## src/rtl/clock_period_monitor_if.sv

```systemverilog
// Bundle between the clock period monitor and whatever consumes its results.
//
// Handshake: there is no ready. rise_pulse and fall_pulse are single-cycle
// valid strobes that the consumer must sample on every clk_in rising edge.
// period is meaningful only while period_valid is high. locked and timeout
// are level outputs. state_dbg mirrors the internal FSM state
// (0=IDLE, 1=FIRST, 2=TRACK, 3=LOCKED).
interface clock_period_monitor_if #(
  parameter int CNT_W = 8
);
  logic             div_clk;
  logic             rise_pulse;
  logic             fall_pulse;
  logic [CNT_W-1:0] period;
  logic [CNT_W-1:0] high_time;
  logic             period_valid;
  logic             locked;
  logic             timeout;
  logic [1:0]       state_dbg;

  // Monitor side: observes div_clk, produces measurements.
  modport master (
    input  div_clk,
    output rise_pulse, fall_pulse, period, high_time,
    output period_valid, locked, timeout, state_dbg
  );

  // Consumer side: supplies div_clk, reads measurements.
  modport slave (
    output div_clk,
    input  rise_pulse, fall_pulse, period, high_time,
    input  period_valid, locked, timeout, state_dbg
  );
endinterface

```

## src/rtl/clock_period_monitor.sv

```systemverilog
// Measures the period and high time of an asynchronous divided clock in
// clk_in cycles and reports when the period has been stable long enough
// to be considered locked.
module clock_period_monitor #(
  parameter int CNT_W      = 8,
  parameter int LOCK_COUNT = 4,
  parameter int TOL        = 1
) (
  input  logic                  clk_in,
  input  logic                  reset,
  clock_period_monitor_if.master mon
);
  localparam int MC_W = $clog2(LOCK_COUNT + 1);
  localparam logic [CNT_W-1:0] CNT_MAX = '1;
  localparam logic [MC_W-1:0]  MC_LOCK = MC_W'(LOCK_COUNT);
  localparam logic [CNT_W:0]   TOL_W   = (CNT_W+1)'(TOL);

  typedef enum logic [1:0] {
    IDLE   = 2'd0,
    FIRST  = 2'd1,
    TRACK  = 2'd2,
    LOCKED = 2'd3
  } state_t;

  state_t state, state_nxt;

  logic             s1, s2, prev;
  logic             rise, fall;
  logic [CNT_W-1:0] per_cnt, hi_cnt;
  logic [CNT_W-1:0] period_r, high_time_r;
  logic [MC_W-1:0]  match_cnt, match_nxt;
  logic             period_valid_r, timeout_r;
  logic             per_sat, tmo_evt, match;
  logic [CNT_W:0]   diff;

  assign rise    = s2 & ~prev;
  assign fall    = ~s2 & prev;
  assign per_sat = (per_cnt == CNT_MAX);
  // A rising edge on the saturating cycle wins over the timeout.
  assign tmo_evt = per_sat & ~rise;

  // Absolute difference one bit wider than the counters so it never wraps.
  assign diff = (per_cnt >= period_r) ? ({1'b0, per_cnt} - {1'b0, period_r})
                                      : ({1'b0, period_r} - {1'b0, per_cnt});
  assign match = (diff <= TOL_W);
  assign match_nxt = !match                ? '0 :
                     (match_cnt >= MC_LOCK) ? MC_LOCK :
                                              match_cnt + MC_W'(1);

  // State register.
  always_ff @(posedge clk_in or posedge reset) begin
    if (reset) state <= IDLE;
    else       state <= state_nxt;
  end

  // Next-state logic: timeout forces IDLE, otherwise advance on rising edges.
  always_comb begin
    state_nxt = state;
    if (tmo_evt) begin
      state_nxt = IDLE;
    end else if (rise) begin
      case (state)
        IDLE:    state_nxt = FIRST;
        FIRST:   state_nxt = TRACK;
        TRACK:   if (match && (match_nxt == MC_LOCK)) state_nxt = LOCKED;
        LOCKED:  if (!match) state_nxt = TRACK;
        default: state_nxt = IDLE;
      endcase
    end
  end

  // Synchronizer, edge history and free-running measurement counters.
  always_ff @(posedge clk_in or posedge reset) begin
    if (reset) begin
      s1          <= 1'b0;
      s2          <= 1'b0;
      prev        <= 1'b0;
      per_cnt     <= '0;
      hi_cnt      <= '0;
      high_time_r <= '0;
    end else begin
      s1   <= mon.div_clk;
      s2   <= s1;
      prev <= s2;
      if (rise)          per_cnt <= CNT_W'(1);
      else if (!per_sat) per_cnt <= per_cnt + CNT_W'(1);
      if (rise)                          hi_cnt <= CNT_W'(1);
      else if (s2 && (hi_cnt != CNT_MAX)) hi_cnt <= hi_cnt + CNT_W'(1);
      if (fall) high_time_r <= hi_cnt;
    end
  end

  // Period latch, match counter and status flags driven by FSM events.
  always_ff @(posedge clk_in or posedge reset) begin
    if (reset) begin
      period_r       <= '0;
      period_valid_r <= 1'b0;
      match_cnt      <= '0;
      timeout_r      <= 1'b0;
    end else if (tmo_evt) begin
      timeout_r      <= 1'b1;
      period_valid_r <= 1'b0;
      match_cnt      <= '0;
    end else if (rise) begin
      case (state)
        IDLE: timeout_r <= 1'b0;
        FIRST: begin
          period_r       <= per_cnt;
          period_valid_r <= 1'b1;
          match_cnt      <= '0;
        end
        default: begin
          period_r  <= per_cnt;
          match_cnt <= match_nxt;
        end
      endcase
    end
  end

  // Output logic: locked is a decode of the registered state.
  always_comb begin
    mon.rise_pulse   = rise;
    mon.fall_pulse   = fall;
    mon.period       = period_r;
    mon.high_time    = high_time_r;
    mon.period_valid = period_valid_r;
    mon.timeout      = timeout_r;
    mon.locked       = (state == LOCKED);
    mon.state_dbg    = state;
  end
endmodule
```

## src/flat_wrapper.sv

```systemverilog
// flat-port wrapper written by rule: the top's interface ports become plain ports
module clock_period_monitor_flat 
#(
  parameter int CNT_W      = 8,
  parameter int LOCK_COUNT = 4,
  parameter int TOL        = 1
)
  (clk_in, reset, mon_div_clk, mon_rise_pulse, mon_fall_pulse, mon_period, mon_high_time, mon_period_valid, mon_locked, mon_timeout, mon_state_dbg);
  clock_period_monitor_if #(.CNT_W(CNT_W)) mon_i ();
  input  logic clk_in;
  input  logic reset;
  input wire logic [$bits(mon_i.div_clk)-1:0] mon_div_clk;
  output wire logic [$bits(mon_i.rise_pulse)-1:0] mon_rise_pulse;
  output wire logic [$bits(mon_i.fall_pulse)-1:0] mon_fall_pulse;
  output wire logic [$bits(mon_i.period)-1:0] mon_period;
  output wire logic [$bits(mon_i.high_time)-1:0] mon_high_time;
  output wire logic [$bits(mon_i.period_valid)-1:0] mon_period_valid;
  output wire logic [$bits(mon_i.locked)-1:0] mon_locked;
  output wire logic [$bits(mon_i.timeout)-1:0] mon_timeout;
  output wire logic [$bits(mon_i.state_dbg)-1:0] mon_state_dbg;
  assign mon_i.div_clk = mon_div_clk;
  assign mon_rise_pulse = mon_i.rise_pulse;
  assign mon_fall_pulse = mon_i.fall_pulse;
  assign mon_period = mon_i.period;
  assign mon_high_time = mon_i.high_time;
  assign mon_period_valid = mon_i.period_valid;
  assign mon_locked = mon_i.locked;
  assign mon_timeout = mon_i.timeout;
  assign mon_state_dbg = mon_i.state_dbg;
  clock_period_monitor #(.CNT_W(CNT_W), .LOCK_COUNT(LOCK_COUNT), .TOL(TOL)) u_core (.clk_in(clk_in), .reset(reset), .mon(mon_i));
endmodule
```

## config.mk

```make
export PLATFORM = ihp-sg13g2
export DESIGN_NAME = clock_period_monitor_flat
export DESIGN_NICKNAME = d
export VERILOG_FILES = /design/src/rtl/clock_period_monitor_if.sv /design/src/rtl/clock_period_monitor.sv /design/src/flat_wrapper.sv
export SDC_FILE = /design/constraint.sdc
export NUM_CORES = 1
export LEC_CHECK = 0
export ABC_AREA = 1
export CORE_AREA = 25 25 115 136
export CTS_CLUSTER_DIAMETER = 80
export CTS_CLUSTER_SIZE = 8
export DETAILED_ROUTE_END_ITERATION = 8
export DIE_AREA = 0 0 140 161
export DONT_BUFFER_PORTS = 1
export PLACE_DENSITY = 0.71
export SETUP_SLACK_MARGIN = 0.2
export SLEW_MARGIN = 20
export SYNTH_ARGS = -nofsm -noshare
export SYNTH_HDL_FRONTEND = slang
export SYNTH_SLANG_ARGS = --single-unit
```

## constraint.sdc

```tcl
create_clock -name clk_in -period 4.65 [get_ports clk_in]
set_clock_uncertainty 0.2 [all_clocks]
set_input_delay 0.6975 -clock clk_in [delete_from_list [all_inputs] [get_ports clk_in]]
set_output_delay 0.6975 -clock clk_in [all_outputs]
set_load 0.1 [all_outputs]
```

==> results.toml, run 1 <==
[run_status]
status = "finished, violations left"
failed_checks = "negative hold slack"

[clock_tree]
cts_tree = "built"
root_buffer = "buf_4"
clock_path_buffers = 2
clk_latency_ns = 0.24
cts_resized = 0
postCtsSetupBuffers = 0
clock-sinks = 42
cts_hold_buf = 0
h-tree-depth = 3
clkTransAtPathRegs_ns = 0.05
cts_made_buffers = 9

[route]
drc_errors = 0
wl_metal2_um = 4010
top_layer = "Metal4"
vias = 1938
firstDrtPassIters = 4
route.metal4.wl_um = 211
drtIter0Drc = 86
dr_wl_metal3_um = 3091
via_per_inst = 6.000
drtAntennaViolNets = 0
post_drt_wl_per_cell_um = 22.64
finalWirelength_um = 7312

[yosys]
ys_seq_area_frac = 0.4850
syn_area_um2 = 4242
synth_flop_cell = "dfrbpq_1"
synth_fp_nets = 304
ys_ff_latch = 42
synth_top_area_cell = "dfrbpq_1"
synthTopCellsByCount = "48 x nand2_1, 44 x inv_1, 42 x dfrbpq_1, 34 x o21ai_1, 29 x nor2_1"
yosys.area.top_type_share = 0.4850
yosysWarnings = 1
syn_area_per_cell_um2 = 14.09
ys_types = 25
synth.area.top_cells = "dfrbpq_1 49%, nand2_1 8.2%, o21ai_1 7.3%"
syn_inst = 301
synth_most_common_cell = "nand2_1"

[worst_setup_path]
r2r_slack_ns = 2.13
end_kind = "register"
startpoint = "u_core.mon.period[3]"
worstReg2RegEnd = "u_core.match_cnt[0]"
arrival_ns = 2.42
worstSetupPathType = "register to register"
cp.required_ns = 4.55
cp_max_fo = 8
startpoint_type = "register"
rr_worst_depth = 18
endpoint = "u_core.match_cnt[0]"
r2r_start = "u_core.mon.period[3]"

[grt]
gr-total-overflow = 0
grt_max_degree = 9
antenna_found_initial = 0
grt_pass1_vias = 1859
track_usage = 0.04720
grt_pass1_wl_um = 11830

[timing]
max_slew_margin = 0.5578
timing.final.crit_share = 0.5427
setup_viol = 0
holdWs_ns = -0.002386
fanout_violations = 0
fmax_mhz = 396.2
rsz0062_at_grt = "false"
period_needed_ns = 2.524
setup-tns-final_ns = 0
slew_violations = 0
worst_pin_slew_ns = 1.109
finalHoldViolations = 1

[die]
initial_utilization = 0.4489
rows = 28
io_pins = 26
taps = 0
core-area_um2 = 9449
die_h_um = 161
die_x_um = 140
dieArea_um2 = 22540

[flow_run]
cap_violations = 0

[power]
p_total_w = 0.001204
leakagePower_nw = 329.8
p_switching_w = 0.0004532
clkPwrFrac = 0.134
powerDensity_nw_per_um2 = 271.1
power.internal_w = 0.0007503
pwr-share-seq = 0.561
switching_share = 0.3764
comb_power_share = 0.305
vdd_drop_max_v = 0.004321

[finish]
nets = 322
areaGrowthSynthToFinish_pct = 4.662
multi_input_area_um2 = 1845
final_cells = 323
seq_area_um2 = 2058
antenna_cells = 0
layout-drive-gt1-share = 0.1300
nFillCells = 569

[placed_design]
dp_hpwl_um = 5643
place_inst = 308
gp_congestion = 0.4735
io_buffers = 0

[min_path]
hold_path_class = "register to register"
registers in the layout, indices dropped and copies added, names as in the netlist:
name and count:
u_core.mon.period_valid 1, u_core.mon.state_dbg 2, u_core.mon.period 8, u_core.hi_cnt 8, u_core.s1 1, u_core.mon.high_time 8, u_core.match_cnt 3, u_core.mon.timeout 1
u_core.per_cnt 8, u_core.s2 1, u_core.prev 1
layout by cell type (no fill, tap or decap), types with 5 or more instances in the layout:
master    count
inv_1        50
nand2_1      48
dfrbpq_1     42
o21ai_1      34
nor2_1       29
a21oi_1      26
nand2_2      16
nand3_1      16
buf_1        12
buf_4         9
nor2_2        6
inv_2         5
nor3_1        5
layer usage:
layer,global-route usage,vias up
Metal1,-,1027
Metal2,0.1231,887
Metal3,0.07150,24
Metal4,0,0
Metal5,0,-
critical path, stage by stage, from the launching register on:
cell      delay (ns)
dfrbpq_1        0.50
nand2_1         0.25
nand2_2         0.11
nor2_2          0.06
nand2_2         0.04
nand2_2         0.06
nand2_2         0.04
nand2_2         0.07
nand2_2         0.06
buf_1           0.17
nand2_1         0.08
o21ai_1         0.06
xor2_1          0.13
nand2_1         0.07
nor2b_2         0.06
nand2_2         0.09
nor3_2          0.15
nand4_1         0.12
o21ai_1         0.07
logic make-up (layout without fill, tap and decap cells):
family / Yosys count / in the layout / synth area share
and+or+nand+nor: 134 / 134 / 0.2707
muxes: 3 / 3 / 0.01283
DFF: 42 / 42 / 0.4850
xor gates and xnor gates: 5 / 5 / 0.01711
AOI/OAI and AO/OA: 62 / 62 / 0.1343
buffers and inverters: 55 / 77 / 0.07998
stage by stage:
step           utilization  hold WS, ns  setup WS [ns]  cell area [um2]
5_1_grt             0.4699     0.003203          1.925             4440
2_1_floorplan            -     -0.01642          2.446             4242
6_report            0.4699    -0.002386          2.126             4440
3_3_place_gp        0.4526     -0.01563          2.206             4277
4_1_cts             0.4699    0.0002595          2.138             4440
3_5_place_dp        0.4526     -0.01578          2.174             4277
power groups by stage:
stage | Sequential (W) | Clock, W | Combinational (W)
finish | 0.000676 | 0.000161 | 0.000367
CTS | 0.000678 | 0.000166 | 0.000363
floorplan | 0.000671 | 0 | 0.000322
global placement | 0.000684 | 0 | 0.000356
global route | 0.000683 | 0.000181 | 0.000406
detailed placement | 0.000684 | 0 | 0.000360
how the worst min path moves through the flow:
stage | start | to | depth (start not counted)
2_1_floorplan | u_core.s1 | u_core.s2 | 0
3_3_place_gp | u_core.s1 | u_core.s2 | 0
3_5_place_dp | u_core.s1 | u_core.s2 | 0
4_1_cts | u_core.s1 | u_core.s2 | 0
5_1_grt | u_core.s1 | u_core.s2 | 0
6_report | u_core.s1 | u_core.s2 | 0
layout make-up:
cell class,count,area share
Inverter,50,0.06457
Timing Repair Buffer,12,0.01962
Clock inverter,6,0.007356
Clock buffer,9,0.02942
Sequential cell,42,0.4634
Multi-Input combinational cell,204,0.4156
Note: power is estimated with default switching activity, not from simulation.
==> inputs of run 2 (changes only) <==
ABC_AREA = 0   (was 1)
CORE_AREA = 25 25 119 140   (was 25 25 115 136)
DIE_AREA = 0 0 144 165   (was 0 0 140 161)
PLACE_DENSITY = 0.7   (was 0.71)
clock period = 2.5 ns   (was 4.65 ns; I/O delays follow)
==> run 2 against run 1 <==
The run still ends with negative hold slack unresolved. Wire length increased by 15%. Fmax grew 18%. Synthesized cell count shrank 0.33%. Cell area increased by 12%. Setup slack worse by 1.8 ns. Total power grew 110%. Die area rose by 5.4%. Area after synthesis increased by 8.7%. Sequential power is 83% higher. Critical path type unchanged.
==> results.toml, run 2 <==
[worst_setup_path]
arrival_ns = 2.03
crit_slowest_cell = "dfrbpq_1"
crit_top_cell = "o21ai_1"
path_buf_inv = 3
cp_top_family = "compound AO/OA/AOI/OAI gates"
cp.required_ns = 2.40
cpPeakStageDelay_ns = 0.23
critical_path_depth = 11
startpoint_type = "register"
rr_worst_depth = 11
cp_max_fo = 7
end_kind = "register"
crit_path_cell_trace = "buf_1 -> a221oi_1 -> o21ai_1 -> o21ai_1 -> buf_1 -> nand2_2 -> mux2_1 -> a221oi_1 -> buf_2 -> nand4_1 -> o21ai_1"
worstSetupPathType = "register to register"

[grt]
antenna_found_initial = 0
grt_pass1_wl_um = 13230
gr-total-overflow = 0
grt_pass1_vias = 2060
track_usage = 0.04928
grt_max_degree = 9

[yosys]
syn_area_um2 = 4612
ys_seq_area_frac = 0.4461
synth.area.top_cells = "dfrbpq_1 45%, mux2_1 5.1%, a21oi_1 4.9%"
synth_fp_nets = 303
ys_types = 33
ys_ff_latch = 42
syn_area_per_cell_um2 = 15.37
synthTopCellsByCount = "42 x dfrbpq_1, 29 x nor2_1, 27 x nand2_1, 25 x a21oi_1, 25 x o21ai_1"
syn_inst = 300
yosysWarnings = 1
synth_top_area_cell = "dfrbpq_1"
yosys.area.top_type_share = 0.4461
synth_flop_cell = "dfrbpq_1"
synth_most_common_cell = "dfrbpq_1"

[clock_tree]
clock-sinks = 42
cts_made_buffers = 9
root_buffer = "buf_4"
cts_tree = "built"
h-tree-depth = 3
clock_path_buffers = 2
clk_latency_ns = 0.23
clkTransAtPathRegs_ns = 0.05

[placed_design]
dp_hpwl_um = 6483
gp_congestion = 0.4748
postPlaceCellArea_um2 = 4719
place_inst = 324
io_buffers = 0

[route]
top_layer = "Metal4"
dr_wl_metal3_um = 3322
drc_errors = 0
drtAntennaViolNets = 0
wl_metal2_um = 4820
post_drt_wl_per_cell_um = 24.42
finalWirelength_um = 8424
drtIter0Drc = 185
route.metal4.wl_um = 280
vias = 2222
firstDrtPassIters = 4
via_per_inst = 6.441

[timing]
max_slew_margin = 0.7977
finalHoldViolations = 1
period_needed_ns = 2.134
timing.final.crit_share = 0.8535
rsz0062_at_grt = "false"
worst_pin_slew_ns = 0.5073
fanout_violations = 0
fmax_mhz = 468.7
setup-tns-final_ns = 0
holdWs_ns = -0.002347
setup_viol = 0
slew_violations = 0

[power]
p_total_w = 0.002523
powerDensity_nw_per_um2 = 509.0
vdd_drop_max_v = 0.004248
leakagePower_nw = 368.5

[flow_run]
cap_violations = 0

[die]
die_h_um = 165
rows = 30
taps = 0
io_pins = 26
die_x_um = 144
dieArea_um2 = 23760
core-area_um2 = 10560
initial_utilization = 0.4368

[finish]
multi_input_area_um2 = 2299
areaGrowthSynthToFinish_pct = 7.474
layout-drive-gt1-share = 0.06377
nets = 344
seq_area_um2 = 2061
nFillCells = 643
postLayoutCoreUtil = 0.4694
most-common-layout-cells = "40 x dfrbpq_1, 36 x buf_1, 29 x nor2_1, 28 x inv_1, 27 x nand2_1"
design_area_um2 = 4957
final_cells = 345
antenna_cells = 0
layout_commonest_cell = "dfrbpq_1"

[min_path]
hold_path_depth = 0
hold_path_class = "register to register"

[run_status]
status = "finished, violations left"
failed_checks = "negative hold slack"
run 2: changes by cell type in the layout (fill, tap and decap cells not counted), moves of 7 or more:
cell / before / now
mux2_1: 3 / 13
buf_1: 12 / 36
a22oi_1: 0 / 7
inv_1: 50 / 28
nand2_1: 48 / 27
o21ai_1: 34 / 25
nand2_2: 16 / 1
a221oi_1: 0 / 9
nor2b_1: 2 / 14
nand3_1: 16 / 6
nand2b_1: 3 / 14
run 2: metrics by stage:
step                hold slack [ns]  worst slack, ns
global placement           -0.01500           0.2661
finish                    -0.002347           0.3663
floorplan                  -0.01642           0.2307
global route               0.006838           0.2010
CTS                       0.0002220           0.2135
detailed placement         -0.01170           0.2234
run 2: metal layers:
layer,up-vias,GRT usage
Metal3,47,0.06650
Metal1,1160,-
Metal5,-,0
Metal2,1015,0.1414
Metal4,0,0
run 2: area by class of cell:
class | count | area share
Multi-Input combinational cell | 225 | 0.4638
Sequential cell | 42 | 0.4158
Timing Repair Buffer | 41 | 0.06332
Clock buffer | 9 | 0.02635
Inverter | 22 | 0.02416
Clock inverter | 6 | 0.006589
run 2: worst reg2reg max path, delay by kind of cell, from the launching register on:
family                 cells  stage delay [ns]
buffers and inverters      3             0.41
flip-flops                 1             0.23
multiplexers               1             0.13
AND/OR/NAND/NOR            2             0.23
AO/OA/AOI/OAI              5             0.79
run 2: repair_timing:
action / CTS / global route
setup endpoints to repair: 0 / 4
hold buffers: 1 / 0
hold endpoints to repair: 1 / 0
gates resized for setup: 0 / 4
setup buffers: 0 / 5
run 2: worst paths after layout:
kind,endpoint,slack (ns),from
worst max register to register,u_core.match_cnt[2],0.37,u_core.mon.period[2]
min in group asynchronous,u_core.per_cnt[4],0.23,reset
worst max-delay path,u_core.match_cnt[2],0.37,u_core.mon.period[2]
worst min register to register,u_core.s2,-0.002,u_core.s1
worst min-delay path,u_core.s2,-0.002,u_core.s1
max in group asynchronous,u_core.mon.period_valid,1.33,reset
run 2: power breakdown:
| part | switching (W) | internal, W |
|---|---|---|
| Clock | 0.000156 | 0.000140 |
| Combinational | 0.000601 | 0.000383 |
| Sequential | 0.000178 | 0.00107 |
run 2: cells by family after synthesis:
logic type,synth area share
AND/OR/NAND/NOR,0.2412
AO/OA/AOI/OAI,0.1624
flip-flops,0.4461
buffers and inverters,0.05901
multiplexers,0.05980
XOR/XNOR,0.03147
==> inputs of run 3 (changes only) <==
CORE_AREA = 20 20 114 135   (was 25 25 119 140)
DIE_AREA = 0 0 134 155   (was 0 0 144 165)
==> run 3 against run 2 <==
Count of clock-buffer cells in the layout up 1. Hold slack better by 0.0030 ns. Via count down 0.86%. Cell count down 0.58%. Total power down 0.29%. Cell area down 0.66%. Critical path type unchanged. The run now ends clean. Wire length down 2.8%. Non-clock buffer count down 3. Critical path depth unchanged.
==> results.toml, run 3 (same netlist as run 2, synthesis figures left out) <==
[grt]
gr-total-overflow = 0
antenna_found_initial = 0
grt_pass1_vias = 2185
grt_pass1_wl_um = 13440
grt_max_degree = 9
track_usage = 0.05789

[timing]
finalHoldViolations = 0
setup_viol = 0
fmax_mhz = 462.2
fin_ws_ns = 0.3363
timing.final.crit_share = 0.8655
slew_violations = 0
worst_pin_slew_ns = 0.5357
rsz0062_at_grt = "false"
max_slew_margin = 0.7863
fanout_violations = 0
setup-tns-final_ns = 0
period_needed_ns = 2.164

[finish]
antenna_cells = 0
design_area_um2 = 4924
nets = 341
layout_commonest_cell = "dfrbpq_1"
final_cells = 343
most-common-layout-cells = "41 x dfrbpq_1, 34 x buf_1, 29 x nor2_1, 28 x inv_1, 27 x nand2_1"
postLayoutCoreUtil = 0.4799
layout-drive-gt1-share = 0.05539
areaGrowthSynthToFinish_pct = 6.766

[power]
vdd_drop_max_v = 0.005447
powerDensity_nw_per_um2 = 510.9
leakagePower_nw = 355.0

[clock_tree]
h-tree-depth = 3
clock_path_buffers = 2
cts_made_buffers = 9
clk_latency_ns = 0.23
clock-sinks = 42
cts_tree = "built"
clkTransAtPathRegs_ns = 0.05
root_buffer = "buf_4"

[route]
via_per_inst = 6.423
drtIter0Drc = 128
post_drt_wl_per_cell_um = 23.87
firstDrtPassIters = 4
drc_errors = 0
drtAntennaViolNets = 0
finalWirelength_um = 8187
vias = 2203

[worst_setup_path]
cpPeakStageDelay_ns = 0.27
worstSetupPathType = "register to register"
crit_slowest_cell = "xor2_1"
arrival_ns = 2.07
cp.required_ns = 2.41
crit_path_cell_trace = "xor2_1 -> nor4_2 -> a221oi_1 -> o21ai_1 -> buf_1 -> and3_1 -> or3_1 -> a221oi_1 -> buf_2 -> nand4_1 -> o21ai_1"
end_kind = "register"
startpoint_type = "register"
cp_max_fo = 6

[placed_design]
io_buffers = 0
postPlaceCellArea_um2 = 4707
pre_cts_ws_ns = 0.2724
dp_hpwl_um = 6324
gp_congestion = 0.4707
place_inst = 322

[die]
dieArea_um2 = 20770
rows = 29
core-area_um2 = 10260
io_pins = 26
taps = 0
die_x_um = 134
initial_utilization = 0.4495
die_h_um = 155

[flow_run]
cap_violations = 0

[run_status]
status = "completed"

[min_path]
hold_path_class = "register to register"
run 3: area by class of cell:
cell class,count,area (um2)
fillers,609,5336
multi-input cells,225,2283
flip-flops and latches,42,2059
repair buffers,38,292.1
clock buffers,10,137.9
inverters,22,119.8
clock inverters,6,32.66
run 3: what timing repair did:
| item | in CTS | in global routing |
|---|---|---|
| hold endpoints to repair | 1 | 0 |
| setup buffers | 0 | 4 |
| resized for setup | 0 | 0 |
| hold buffers | 1 | 0 |
| endpoints found under the setup margin | 0 | 4 |
run 3: stage by stage:
| step | hold slack, ns | total power [W] |
|---|---|---|
| floorplan | -0.01642 | 0.002008 |
| global placement | -0.01428 | 0.002168 |
| detailed placement | -0.008582 | 0.002179 |
| CTS | 0.003335 | 0.002490 |
| global route | 0.005141 | 0.002666 |
| finish | 0.0006878 | 0.002516 |
run 3: worst max-delay path: cells and delay by family (launching register included):
family,cells,cell delay (ns)
simple gates,4,0.48
buf+inv,2,0.25
flops,1,0.25
compound gates,4,0.60
xor+xnor,1,0.27
run 3: final timing paths:
check | start | end | slack, ns | depth (start not counted)
hold reg to reg | u_core.s1 | u_core.s2 | 0.0007 | 0
max in group asynchronous | reset | u_core.mon.period[4] | 1.56 | 2
min in group asynchronous | reset | u_core.per_cnt[5] | 0.23 | 1
hold / removal | u_core.s1 | u_core.s2 | 0.0007 | 0
setup reg to reg | u_core.per_cnt[6] | u_core.match_cnt[2] | 0.34 | 11
setup / recovery | u_core.per_cnt[6] | u_core.match_cnt[2] | 0.34 | 11
run 3: where the power goes:
part           internal, W  switching, W
Sequential         0.00106      0.000172
Combinational     0.000383      0.000592
Clock             0.000144      0.000160
Total              0.00159      0.000925
run 3: layer usage:
metal,routed length [um],part of all wire,global-route usage,vias to the layer above
Metal1,-,-,-,1155
Metal2,4691,0.57,0.1585,1013
Metal3,3294,0.40,0.08253,35
Metal4,202,0.025,0,0
Metal5,0,0,0,-
